**src/rtl/regfile_pkg.sv**
```systemverilog
// Shared constants and types for the register-file access controller.
package regfile_pkg;

    localparam int NUM_REGS = 32;
    localparam int ADDR_W   = 5;
    localparam int DATA_W   = 8;

    // Controller phase: clearing the file, or serving the pipeline.
    typedef enum logic {
        INIT = 1'b0,
        RUN  = 1'b1
    } state_e;

    // Identity of a write-port requester.
    typedef enum logic {
        REQ_ALU = 1'b0,
        REQ_MEM = 1'b1
    } req_id_e;

endpackage

```
**src/rtl/regfile_port_ctrl_rr_arb2.sv**
```systemverilog
// Two-requester round-robin arbiter for the shared register-file write port.
// A lone requester wins at once; on a tie the requester that did not win
// the previous grant goes first.
module rr_arb2
    import regfile_pkg::*;
(
    input  logic clk,
    input  logic rst,
    input  logic req_alu,
    input  logic req_mem,
    input  logic advance,
    output logic gnt_alu,
    output logic gnt_mem
);

    req_id_e last_winner;

    // Combinational grant: ties go to whoever did not win last time.
    always_comb begin
        gnt_alu = req_alu & (~req_mem | (last_winner == REQ_MEM));
        gnt_mem = req_mem & (~req_alu | (last_winner == REQ_ALU));
    end

    // Record the winner whenever a grant is consumed so the next tie flips.
    // NOTE: clocked state uses non-blocking assignments so every flop samples
    // pre-edge values regardless of block evaluation order.
    always_ff @(posedge clk) begin
        if (rst) begin
            last_winner <= REQ_MEM;
        end else if (advance) begin
            last_winner <= gnt_alu ? REQ_ALU : REQ_MEM;
        end
    end

endmodule

```
**src/rtl/regfile_port_ctrl.sv**
```systemverilog
// Register-file access controller: clears the file after reset, arbitrates
// the single write port between ALU writeback and memory loads, and issues
// operand reads with a one-cycle stall on read-after-write collisions.
module regfile_port_ctrl #(
    parameter int                 ADDR_W     = regfile_pkg::ADDR_W,
    parameter int                 DATA_W     = regfile_pkg::DATA_W,
    parameter bit                 INIT_EN    = 1'b1,
    parameter logic [DATA_W-1:0]  INIT_VALUE = '0
) (
    input  logic              clk,
    input  logic              rst,
    output logic              ready,
    input  logic              alu_wr_req,
    input  logic [ADDR_W-1:0] alu_wr_addr,
    input  logic [DATA_W-1:0] alu_wr_data,
    output logic              alu_wr_gnt,
    input  logic              mem_wr_req,
    input  logic [ADDR_W-1:0] mem_wr_addr,
    input  logic [DATA_W-1:0] mem_wr_data,
    output logic              mem_wr_gnt,
    input  logic              rd_req,
    input  logic [ADDR_W-1:0] rd_a_addr,
    input  logic [ADDR_W-1:0] rd_b_addr,
    output logic              rd_gnt,
    output logic              rd_valid,
    output logic              rf_en_rd,
    output logic [ADDR_W-1:0] rf_ra_addr,
    output logic [ADDR_W-1:0] rf_rd_addr,
    output logic              rf_en_wd,
    output logic [ADDR_W-1:0] rf_wd_addr,
    output logic [DATA_W-1:0] rf_wd
);

    import regfile_pkg::*;

    localparam logic              ST_INIT   = INIT;
    localparam logic              ST_RUN    = RUN;
    localparam logic [ADDR_W-1:0] LAST_ADDR = '1;

    logic              state;
    logic [ADDR_W-1:0] init_cnt;
    logic              s1_valid;
    logic [ADDR_W-1:0] s1_addr;
    logic [DATA_W-1:0] s1_data;
    logic              grant_ok;
    logic              wr_any;
    logic              collide;

    assign ready = (state == ST_RUN);

    // No grant is handed out while reset is asserted, so requesters keep
    // holding and are served once the clear sequence finishes.
    assign grant_ok = ready & ~rst;

    rr_arb2 u_arb (
        .clk     (clk),
        .rst     (rst),
        .req_alu (alu_wr_req & grant_ok),
        .req_mem (mem_wr_req & grant_ok),
        .advance (wr_any),
        .gnt_alu (alu_wr_gnt),
        .gnt_mem (mem_wr_gnt)
    );

    assign wr_any = alu_wr_gnt | mem_wr_gnt;

    // A read may not see an address whose new value is still sitting in S1.
    assign collide    = s1_valid & ((rd_a_addr == s1_addr) | (rd_b_addr == s1_addr));
    assign rd_gnt     = rd_req & grant_ok & ~collide;
    assign rf_en_rd   = rd_gnt;
    assign rf_ra_addr = rd_a_addr;
    assign rf_rd_addr = rd_b_addr;

    // Write port source: the clear walker during INIT, otherwise stage S1.
    // NOTE: every output gets a value on every path, so no latch is inferred.
    always_comb begin
        if (state == ST_INIT) begin
            rf_en_wd   = 1'b1;
            rf_wd_addr = init_cnt;
            rf_wd      = INIT_VALUE;
        end else begin
            // A pending S1 write is dropped if reset arrives in its cycle.
            rf_en_wd   = s1_valid & ~rst;
            rf_wd_addr = s1_addr;
            rf_wd      = s1_data;
        end
    end

    // Phase control: walk every address once, then serve the pipeline.
    always_ff @(posedge clk) begin
        if (rst) begin
            state    <= INIT_EN ? ST_INIT : ST_RUN;
            init_cnt <= '0;
        end else if (state == ST_INIT) begin
            init_cnt <= init_cnt + 1'b1;
            if (init_cnt == LAST_ADDR) begin
                state <= ST_RUN;
            end
        end
    end

    // Control flags of the write stage and the read-valid pipe.
    always_ff @(posedge clk) begin
        if (rst) begin
            s1_valid <= 1'b0;
            rd_valid <= 1'b0;
        end else begin
            s1_valid <= wr_any;
            rd_valid <= rd_gnt;
        end
    end

    // Write stage payload; only meaningful while s1_valid is set.
    // NOTE: datapath registers are left out of reset; the valid flag alone
    // qualifies them.
    always_ff @(posedge clk) begin
        if (wr_any) begin
            s1_addr <= alu_wr_gnt ? alu_wr_addr : mem_wr_addr;
            s1_data <= alu_wr_gnt ? alu_wr_data : mem_wr_data;
        end
    end

endmodule

```
**config.mk**
```make
export PLATFORM = ihp-sg13g2
export DESIGN_NAME = regfile_port_ctrl
export DESIGN_NICKNAME = d
export VERILOG_FILES = /design/src/rtl/regfile_pkg.sv /design/src/rtl/regfile_port_ctrl_rr_arb2.sv /design/src/rtl/regfile_port_ctrl.sv
export SDC_FILE = /design/constraint.sdc
export NUM_CORES = 1
export LEC_CHECK = 0
export BUFFER_PORTS_ARGS = -buffer_cell sg13g2_buf_2
export CAP_MARGIN = 20
export CORE_MARGIN = 24
export CORE_UTILIZATION = 50
export DETAILED_ROUTE_END_ITERATION = 10
export HOLD_SLACK_MARGIN = 0.12
export PLACE_DENSITY_LB_ADDON = 0.1
export SLEW_MARGIN = 20
export SYNTH_ARGS = -nofsm -noshare
export SYNTH_HDL_FRONTEND = slang
export SYNTH_SLANG_ARGS = --single-unit
```
**constraint.sdc**
```tcl
create_clock -name clk -period 1 [get_ports clk]
set_input_delay 0.1 -clock clk [delete_from_list [all_inputs] [get_ports clk]]
set_output_delay 0.1 -clock clk [all_outputs]
set_load 0.01 [all_outputs]
```
==> impl_metrics.toml, run 1 <==
[timing]
fin_crit_ns = 1.02
drv_fanout = 0
tns_ns = -0.0426
slew_headroom_pct = 93.0
finClkSkew_ns = 0.00288
worst_slew_pin_slew_ns = 0.176
setup-violations-final = 2
hold_violations = 0
fin_ws_ns = -0.0214
timing.final.crit_share_pct = 102
timing.fmax_mhz = 979
grt_setup_unrepaired = "true"
final_max_slew_viol_count = 0
whs_ns = 0.157

[logic_synthesis]
synth_common_cells = "dfrbpq_1 (22), and2_1 (21), a21oi_1 (19)"
synth-seq-area-share_pct = 37.4
syn-instance-count = 181
synth_warnings = 1
synth-simple-area-share_pct = 16.1
synthMuxAreaShare_pct = 2.52
synthesis.area_um2 = 2880
synth_comb_area_leader = "compound AO/OA/AOI/OAI gates"
netlist_top_cells_area = "dfrbpq_1 (37%), a221oi_1 (7.6%), and2_1 (6.6%), buf_8 (6.5%), xor2_1 (6.5%)"
ys_seq_elements = 22
synth_compound_area_share_pct = 21.1
synthMostInstantiatedCell = "dfrbpq_1"
synth.distinct_cells = 27
yosys.area.top_type = "dfrbpq_1"
synth_xor_area_share_pct = 6.55
synth_top_area_share_pct = 37.4
yosys_most_used_dff = "dfrbpq_1"
syn_area_per_cell_um2 = 15.9

[power]
p_per_area_nw_per_um2 = 468
power.leakage_nw = 123
vdd_ir_drop_max_v = 0.00400
finalPower_mw = 1.79

[route]
viasPerCell = 5.28
vias = 1548
ant_nets = 0
drt_pass1_iterations = 4
wl_per_cell_um = 25.1
drtIter0Drc = 62
wirelength_um = 7360
drc_errors = 0

[finish]
nets = 334
n_antenna_cell = 0
final_util_pct = 70.4
drive_gt1_share_pct = 32.8
areaGrowthSynthToFinish_pct = 33.0
layout.cells.non_filler = 293

[setup_path]
startpoint_type = "flip-flop"
crit_fanout = 3
worstSetupEndpointType = "output pin"
critPathKind = "reg2out"
required_ns = 0.90
cp.arrival_ns = 0.92

[die]
die-area_um2 = 15400
die_h_um = 124
nWellTaps = 0
start_util_pct = 52.9
die_width_um = 124
std_cell_rows = 19
core_um2 = 5450
io_pins = 71

[place]
numPlacedInstances = 265
hpwl_um = 5750
io_buffers = 70
place_congestion = 0.587

[grt]
grt_max_degree = 9
grt_pass1_wl_um = 10800
grt_pass1_vias = 1592
grt_use_total_pct = 6.39
grt-ovfl-total = 0
antenna_found_initial = 0

[worst_hold_path]
hp-class = "in2reg"

[outcome]
status = "complete, but fails checks"
violations = "negative setup slack"

[clock_network]
clock_path_buffers = 2
htree_levels = 2
cts_sinks = 22
clkTransAtPathRegs_ns = 0.04
root_buffer = "buf_4"
insertion_delay_ns = 0.19
numCtsBuffers = 5
cts_tree = "built"

[flow_run]
max_cap_violations = 0
placed cells by master, fill, tap and decap left out, types with 2 or more instances in the layout:
cell type	n
or3_1	3
mux2_1	4
tiehi	22
nor2b_2	2
nor4_2	2
a221oi_1	15
a22oi_1	5
buf_2	74
nand2_1	4
xor2_1	13
o21ai_1	18
dfrbpq_1	16
nand2b_2	2
dlygate4sd3_1	14
and2_1	21
buf_4	7
nor2_1	6
nand3b_1	2
a21oi_1	19
inv_1	13
dfrbpq_2	6
buf_1	18
path summary, 6_finish.rpt:
kind	from	to	slack [ns]	cells after the start
worst max register to register	ready$_SDFF_PP0_	s1_addr[4]$_DFFE_PP_	0.04	5
worst max-delay path	s1_addr[1]$_DFFE_PP_	rd_gnt	-0.02	4
worst min-delay path	rst	rd_valid$_SDFF_PP0_	0.16	4
worst min register to register	s1_data[5]$_DFFE_PP_	s1_data[5]$_DFFE_PP_	0.29	2
layout make-up:
type,instances,area (um2)
multi-input cells,122,1360
repair buffers,109,1080
clock buffers,5,72.6
inverters,11,59.9
fillers,290,1610
clock inverters,2,10.9
flip-flops and latches,22,1090
tie cells,22,160
through the flow:
step	worst slack, ns	instance area, um2
after floorplan	0.0108	3030
after global placement	0.0910	3410
after detailed placement	0.0760	3410
after CTS	-0.0390	3780
after global routing	-0.0784	3830
final	-0.0214	3830
critical path: stages, from the launching register on:
cell and delay, ns:
dfrbpq_2 0.20, xor2_1 0.11, nor4_2 0.17, a221oi_1 0.13, buf_2 0.12
routing by layer:
metal / GRT usage (%) / wire length [um] / part of all wire (%) / vias to the layer above
Metal4: 0 / 119 / 1.6 / 0
Metal1: - / - / - / 837
Metal2: 15.9 / 3870 / 53 / 687
Metal5: 0 / 0 / 0 / -
Metal3: 10.3 / 3370 / 46 / 24
state kept, by name (all words and copies together), names as in the netlist:
signal / count
init_cnt: 5
rd_valid: 1
ready: 1
s1_addr: 5
s1_data: 8
s1_valid: 1
u_arb.last_winner: 1
report_power, final:
group | total (mW) | internal, mW | switching (mW)
combinational | 0.220 | 0.124 | 0.0960
sequential | 1.18 | 1.17 | 0.0102
clock | 0.390 | 0.190 | 0.200
cells by family after synthesis:
family                    Yosys count
AOI/OAI and AO/OA                  57
and+or+nand+nor                    48
buffers and inverters              36
DFF                                22
xor gates and xnor gates           13
muxes                               4
other                               1
repair_timing:
item | in CTS | in global routing
endpoints found under the hold margin | 14 | 0
setup buffers | 4 | 4
gates resized for setup | 9 | 6
pin swaps | 6 | 3
endpoints found under the setup margin | 7 | 13
hold buffers | 14 | 0
No activity file was read; power rests on OpenSTA's default activity.
==> run 2, diff against run 1 <==
Settings changed: CORE_UTILIZATION 50 to 45.
==> run 2 against run 1 <==
Net effect:
- the flow still finishes with violations (negative setup slack)
- flip-flop and latch count unchanged
- via count rose by 1.4%
- fmax up 1.1%
- die area grew 6.7%
- sequential share of layout area decreased by 0.75 points
- clock power is 1% lower
- critical endpoint is now rf_en_rd
- core utilization is 5.0 points lower
- design area rose by 2.7%
- largest cell class unchanged
- global-route usage shrank 0.34 points
==> impl_metrics.toml, run 2 (synthesized netlist as in run 1, its figures left out) <==
[route]
drc_errors = 0
dr_wl_metal4_um = 109
routed.top_layer = "Metal4"
ant_nets = 0
wl_per_cell_um = 23.6
viasPerCell = 5.22
vias = 1570
drtIter0Drc = 108
wl_metal2_um = 3830
wirelength_um = 7110
wl_metal3_um = 3170
drt_pass1_iterations = 4

[power]
seq_power_share_pct = 65.9
power.leakage_nw = 156
vdd_ir_drop_max_v = 0.00632
power_switching_share_pct = 16.8
comb_power_share_pct = 12.6
p_int_mw = 1.49
finalPower_mw = 1.79
p_per_area_nw_per_um2 = 456
switchingPower_mw = 0.301
clock_power_share_pct = 21.5

[timing]
timing.final.crit_share_pct = 101
whs_ns = 0.179
worst_slew_pin_slew_ns = 0.203
drv_fanout = 0
slew_headroom_pct = 91.9
grt_setup_unrepaired = "true"
final_max_slew_viol_count = 0
fin_ws_ns = -0.0104
setup-violations-final = 2
timing.fmax_mhz = 990
finClkSkew_ns = 0.00529
fin_crit_ns = 1.01
hold_violations = 0

[finish]
final_util_pct = 65.3
nets = 342
layout.cells.non_filler = 301
drive_gt1_share_pct = 33.9
largest_reg_flops = 8
n_antenna_cell = 0
top_register = "s1_data"
areaGrowthSynthToFinish_pct = 36.6
final_cell_mix = "buf_2 (77), tiehi (22), and2_1 (21)"
nFillCells = 320
top_regs = "s1_data x8, init_cnt x5, s1_addr x5"
layout_commonest_cell = "buf_2"

[clock_network]
cts_tree = "built"
numCtsBuffers = 5
htree_levels = 2
clock_path_buffers = 2
cts_sinks = 22
insertion_delay_ns = 0.19
clkTransAtPathRegs_ns = 0.04
root_buffer = "buf_4"

[die]
die_h_um = 128
nWellTaps = 0
die-area_um2 = 16400
std_cell_rows = 20
die_width_um = 128
start_util_pct = 47.8
io_pins = 71
core_um2 = 6020

[place]
hpwl_um = 5690
place_congestion = 0.561
io_buffers = 70
numPlacedInstances = 265

[worst_hold_path]
hp-class = "in2reg"

[setup_path]
crit_fanout = 4
cp.arrival_ns = 0.91
critPathKind = "reg2out"
worstSetupEndpointType = "output pin"
required_ns = 0.90
startpoint_type = "flip-flop"

[grt]
grt_use_total_pct = 6.05
grt_pass1_wl_um = 10900
grt_pass1_vias = 1649
grt-ovfl-total = 0
grt_max_degree = 9
antenna_found_initial = 0

[flow_run]
max_cap_violations = 0

[outcome]
violations = "negative setup slack"
status = "complete, but fails checks"
## run 2: metrics by stage
stage | setup WS [ns] | area (um2) | TNS, ns
after floorplan | 0.0108 | 3030 | 0
after global placement | 0.0887 | 3430 | 0
after detailed placement | 0.0702 | 3430 | 0
after CTS | -0.0128 | 3870 | -0.0254
after global routing | -0.115 | 3940 | -0.228
final | -0.0104 | 3940 | -0.0194
## run 2: layout make-up
type | instances | area [um2] | share of cell area [%]
multi-input combinational | 122 | 1360 | 34.5
timing repair buffer | 117 | 1190 | 30.2
sequential | 22 | 1090 | 27.7
tie | 22 | 160 | 4.06
clock buffer | 5 | 72.6 | 1.84
inverter | 11 | 59.9 | 1.52
clock inverter | 2 | 10.9 | 0.277
## run 2: worst paths after layout
path	from	endpoint	slack (ns)	cells past startpoint
setup / recovery	s1_addr[4]$_DFFE_PP_	rf_en_rd	-0.01	4
hold / removal	rst	rd_valid$_SDFF_PP0_	0.18	4
setup reg to reg	s1_addr[3]$_DFFE_PP_	rd_valid$_SDFF_PP0_	0.07	6
hold reg to reg	s1_data[2]$_DFFE_PP_	s1_data[2]$_DFFE_PP_	0.29	2
## run 2: power by group through the flow
| stage | sequential, mW | clock (mW) | combinational, mW |
|---|---|---|---|
| after floorplan | 1.19 | 0 | 0.113 |
| after global placement | 1.20 | 0 | 0.180 |
| after detailed placement | 1.20 | 0 | 0.181 |
| after CTS | 1.18 | 0.395 | 0.220 |
| after global routing | 1.18 | 0.429 | 0.247 |
| final | 1.18 | 0.386 | 0.225 |
## run 2: what timing repair did
item / 4_1_cts / 5_1_grt
hold endpoints to repair: 14 / 0
resized for setup: 10 / 7
hold buffers: 14 / 0
pin swaps: 5 / 6
setup endpoints to repair: 7 / 18
setup buffers: 11 / 7
## run 2: worst max-delay path, stage by stage (launching register included)
cell	delay, ns
dfrbpq_2	0.20
xor2_1	0.11
nor4_2	0.17
a221oi_1	0.13
buf_2	0.12
## run 2: per-layer routing
| metal | GRT usage, % | up-vias |
|---|---|---|
| Metal1 | - | 859 |
| Metal2 | 15.5 | 680 |
| Metal3 | 9.40 | 31 |
| Metal4 | 0 | 0 |
| Metal5 | 0 | - |
==> run 3, diff against run 2 <==
Settings changed: BUFFER_PORTS_ARGS -buffer_cell sg13g2_buf_2 to -buffer_cell sg13g2_buf_4.
==> run 3 against run 2 <==
Net effect:
- the flow still finishes with violations (negative setup slack)
- cell count is the same
- critical path depth grew 1
- count of clock-buffer cells in the layout is the same
- worst hold slack lost 0.083 ns
- worst setup slack lost 0.10 ns
- total power grew 3.3%
- first-iteration DRC count shrank 19%
- flip-flop and latch count is the same
- clock power grew 4%
==> impl_metrics.toml, run 3 (synthesized netlist as in run 1, its figures left out) <==
[setup_path]
cp.arrival_ns = 1.01
critPathKind = "reg2out"
startpoint_type = "flip-flop"
max_stage_delay_ns = 0.20
crit_fanout = 3
required_ns = 0.90
slowest_stage = "dfrbpq_2"
worstRegToRegCells = 5
crit_chain = "xor2_1 -> nor4_2 -> a221oi_1 -> buf_2 -> buf_4"
worstSetupEndpointType = "output pin"

[clock_network]
clock_path_buffers = 2
root_buffer = "buf_4"
cts_tree = "built"
cts_sinks = 22
htree_levels = 2
hold_buffers = 13
numCtsBuffers = 5
insertion_delay_ns = 0.19
clkTransAtPathRegs_ns = 0.05

[finish]
nets = 342
n_antenna_cell = 0
layout_commonest_cell = "buf_4"
areaGrowthSynthToFinish_pct = 47.9
top_register = "s1_data"
final_cell_mix = "buf_4 (77), buf_1 (25), tiehi (22)"
nFillCells = 305
drive_gt1_share_pct = 32.2
largest_reg_flops = 8
top_regs = "s1_data x8, init_cnt x5, s1_addr x5"

[timing]
worst_slew_pin_slew_ns = 0.175
tns_ns = -0.222
whs_ns = 0.0966
timing.fmax_mhz = 899
timing.final.crit_share_pct = 111
fin_crit_ns = 1.11
fin_ws_ns = -0.112
finClkSkew_ns = 0.00802
slew_headroom_pct = 93.0
drv_fanout = 0
final_max_slew_viol_count = 0
hold_violations = 0
grt_setup_unrepaired = "true"
setup-violations-final = 2

[worst_hold_path]
hold_depth = 3
hp-class = "in2reg"

[power]
p_per_area_nw_per_um2 = 434
vdd_ir_drop_max_v = 0.00365
power.leakage_nw = 143

[route]
drt_pass1_iterations = 4
drtIter0Drc = 88
ant_nets = 0
wl_metal3_um = 3300
wl_per_cell_um = 24.8
drc_errors = 0
vias = 1565
dr_wl_metal4_um = 138
wirelength_um = 7480
viasPerCell = 5.20
wl_metal2_um = 4040

[place]
hpwl_um = 5980
io_buffers = 70
place_congestion = 0.558
dpl_worst_slack_ns = 0.0651

[die]
die-area_um2 = 16400
die_h_um = 128
std_cell_rows = 20
core_um2 = 6020
die_width_um = 128
nWellTaps = 0
io_pins = 71
start_util_pct = 47.8

[outcome]
status = "complete, but fails checks"
violations = "negative setup slack"

[grt]
grt_use_total_pct = 6.21
grt_pass1_wl_um = 11100
grt-ovfl-total = 0
antenna_found_initial = 0
grt_max_degree = 9
grt_pass1_vias = 1619

[flow_run]
max_cap_violations = 0
[run 3: worst paths after layout]
path | from | to | slack (ns)
hold / removal | rd_req | rd_valid$_SDFF_PP0_ | 0.1
hold reg to reg | s1_data[2]$_DFFE_PP_ | s1_data[2]$_DFFE_PP_ | 0.29
setup reg to reg | ready$_SDFF_PP0_ | u_arb.last_winner$_SDFFE_PP1P_ | 0.09
setup / recovery | s1_addr[4]$_DFFE_PP_ | rd_gnt | -0.11
[run 3: area by class of cell]
class | instances | area [um2] | share of cell area (%)
Clock buffer | 5 | 72.6 | 1.70
Multi-Input combinational cell | 122 | 1350 | 31.8
Sequential cell | 22 | 1090 | 25.5
Tie cell | 22 | 160 | 3.75
Inverter | 11 | 59.9 | 1.40
Clock inverter | 2 | 10.9 | 0.255
Timing Repair Buffer | 117 | 1520 | 35.6
[run 3: metrics by stage]
| stage | util [%] | power, mW | area (um2) | std cells |
|---|---|---|---|---|
| 2_1_floorplan | - | 1.31 | 3030 | 202 |
| 3_3_place_gp | 63.3 | 1.42 | 3810 | 268 |
| 3_5_place_dp | 63.3 | 1.43 | 3810 | 268 |
| 4_1_cts | 69.8 | 1.86 | 4200 | 294 |
| 5_1_grt | 70.8 | 1.92 | 4260 | 301 |
| 6_report | 70.8 | 1.85 | 4260 | 301 |
[run 3: where the power goes]
| group | internal [mW] | switching (mW) |
|---|---|---|
| Sequential | 1.17 | 0.0106 |
| Combinational | 0.169 | 0.0985 |
| Clock | 0.191 | 0.211 |
[run 3: worst max-delay path, delay by kind of cell (launching register included)]
family / cells / cell delay (ns)
compound gates: 1 / 0.12
simple gates: 1 / 0.20
flops: 1 / 0.20
buf+inv: 2 / 0.19
xor+xnor: 1 / 0.11
[run 3: per-layer routing]
layer / global-route usage, % / share of wire (%) / vias up
Metal4: 0 / 1.8 / 0
Metal2: 15.8 / 54 / 681
Metal5: 0 / 0 / -
Metal1: - / - / 856
Metal3: 9.75 / 44 / 28
[run 3: repair_timing]
action                                 4_1_cts  5_1_grt
resized for setup                           12        2
setup buffers                                6        7
pin swaps                                    5        3
setup endpoints to repair                    8       12
endpoints found under the hold margin       14        1
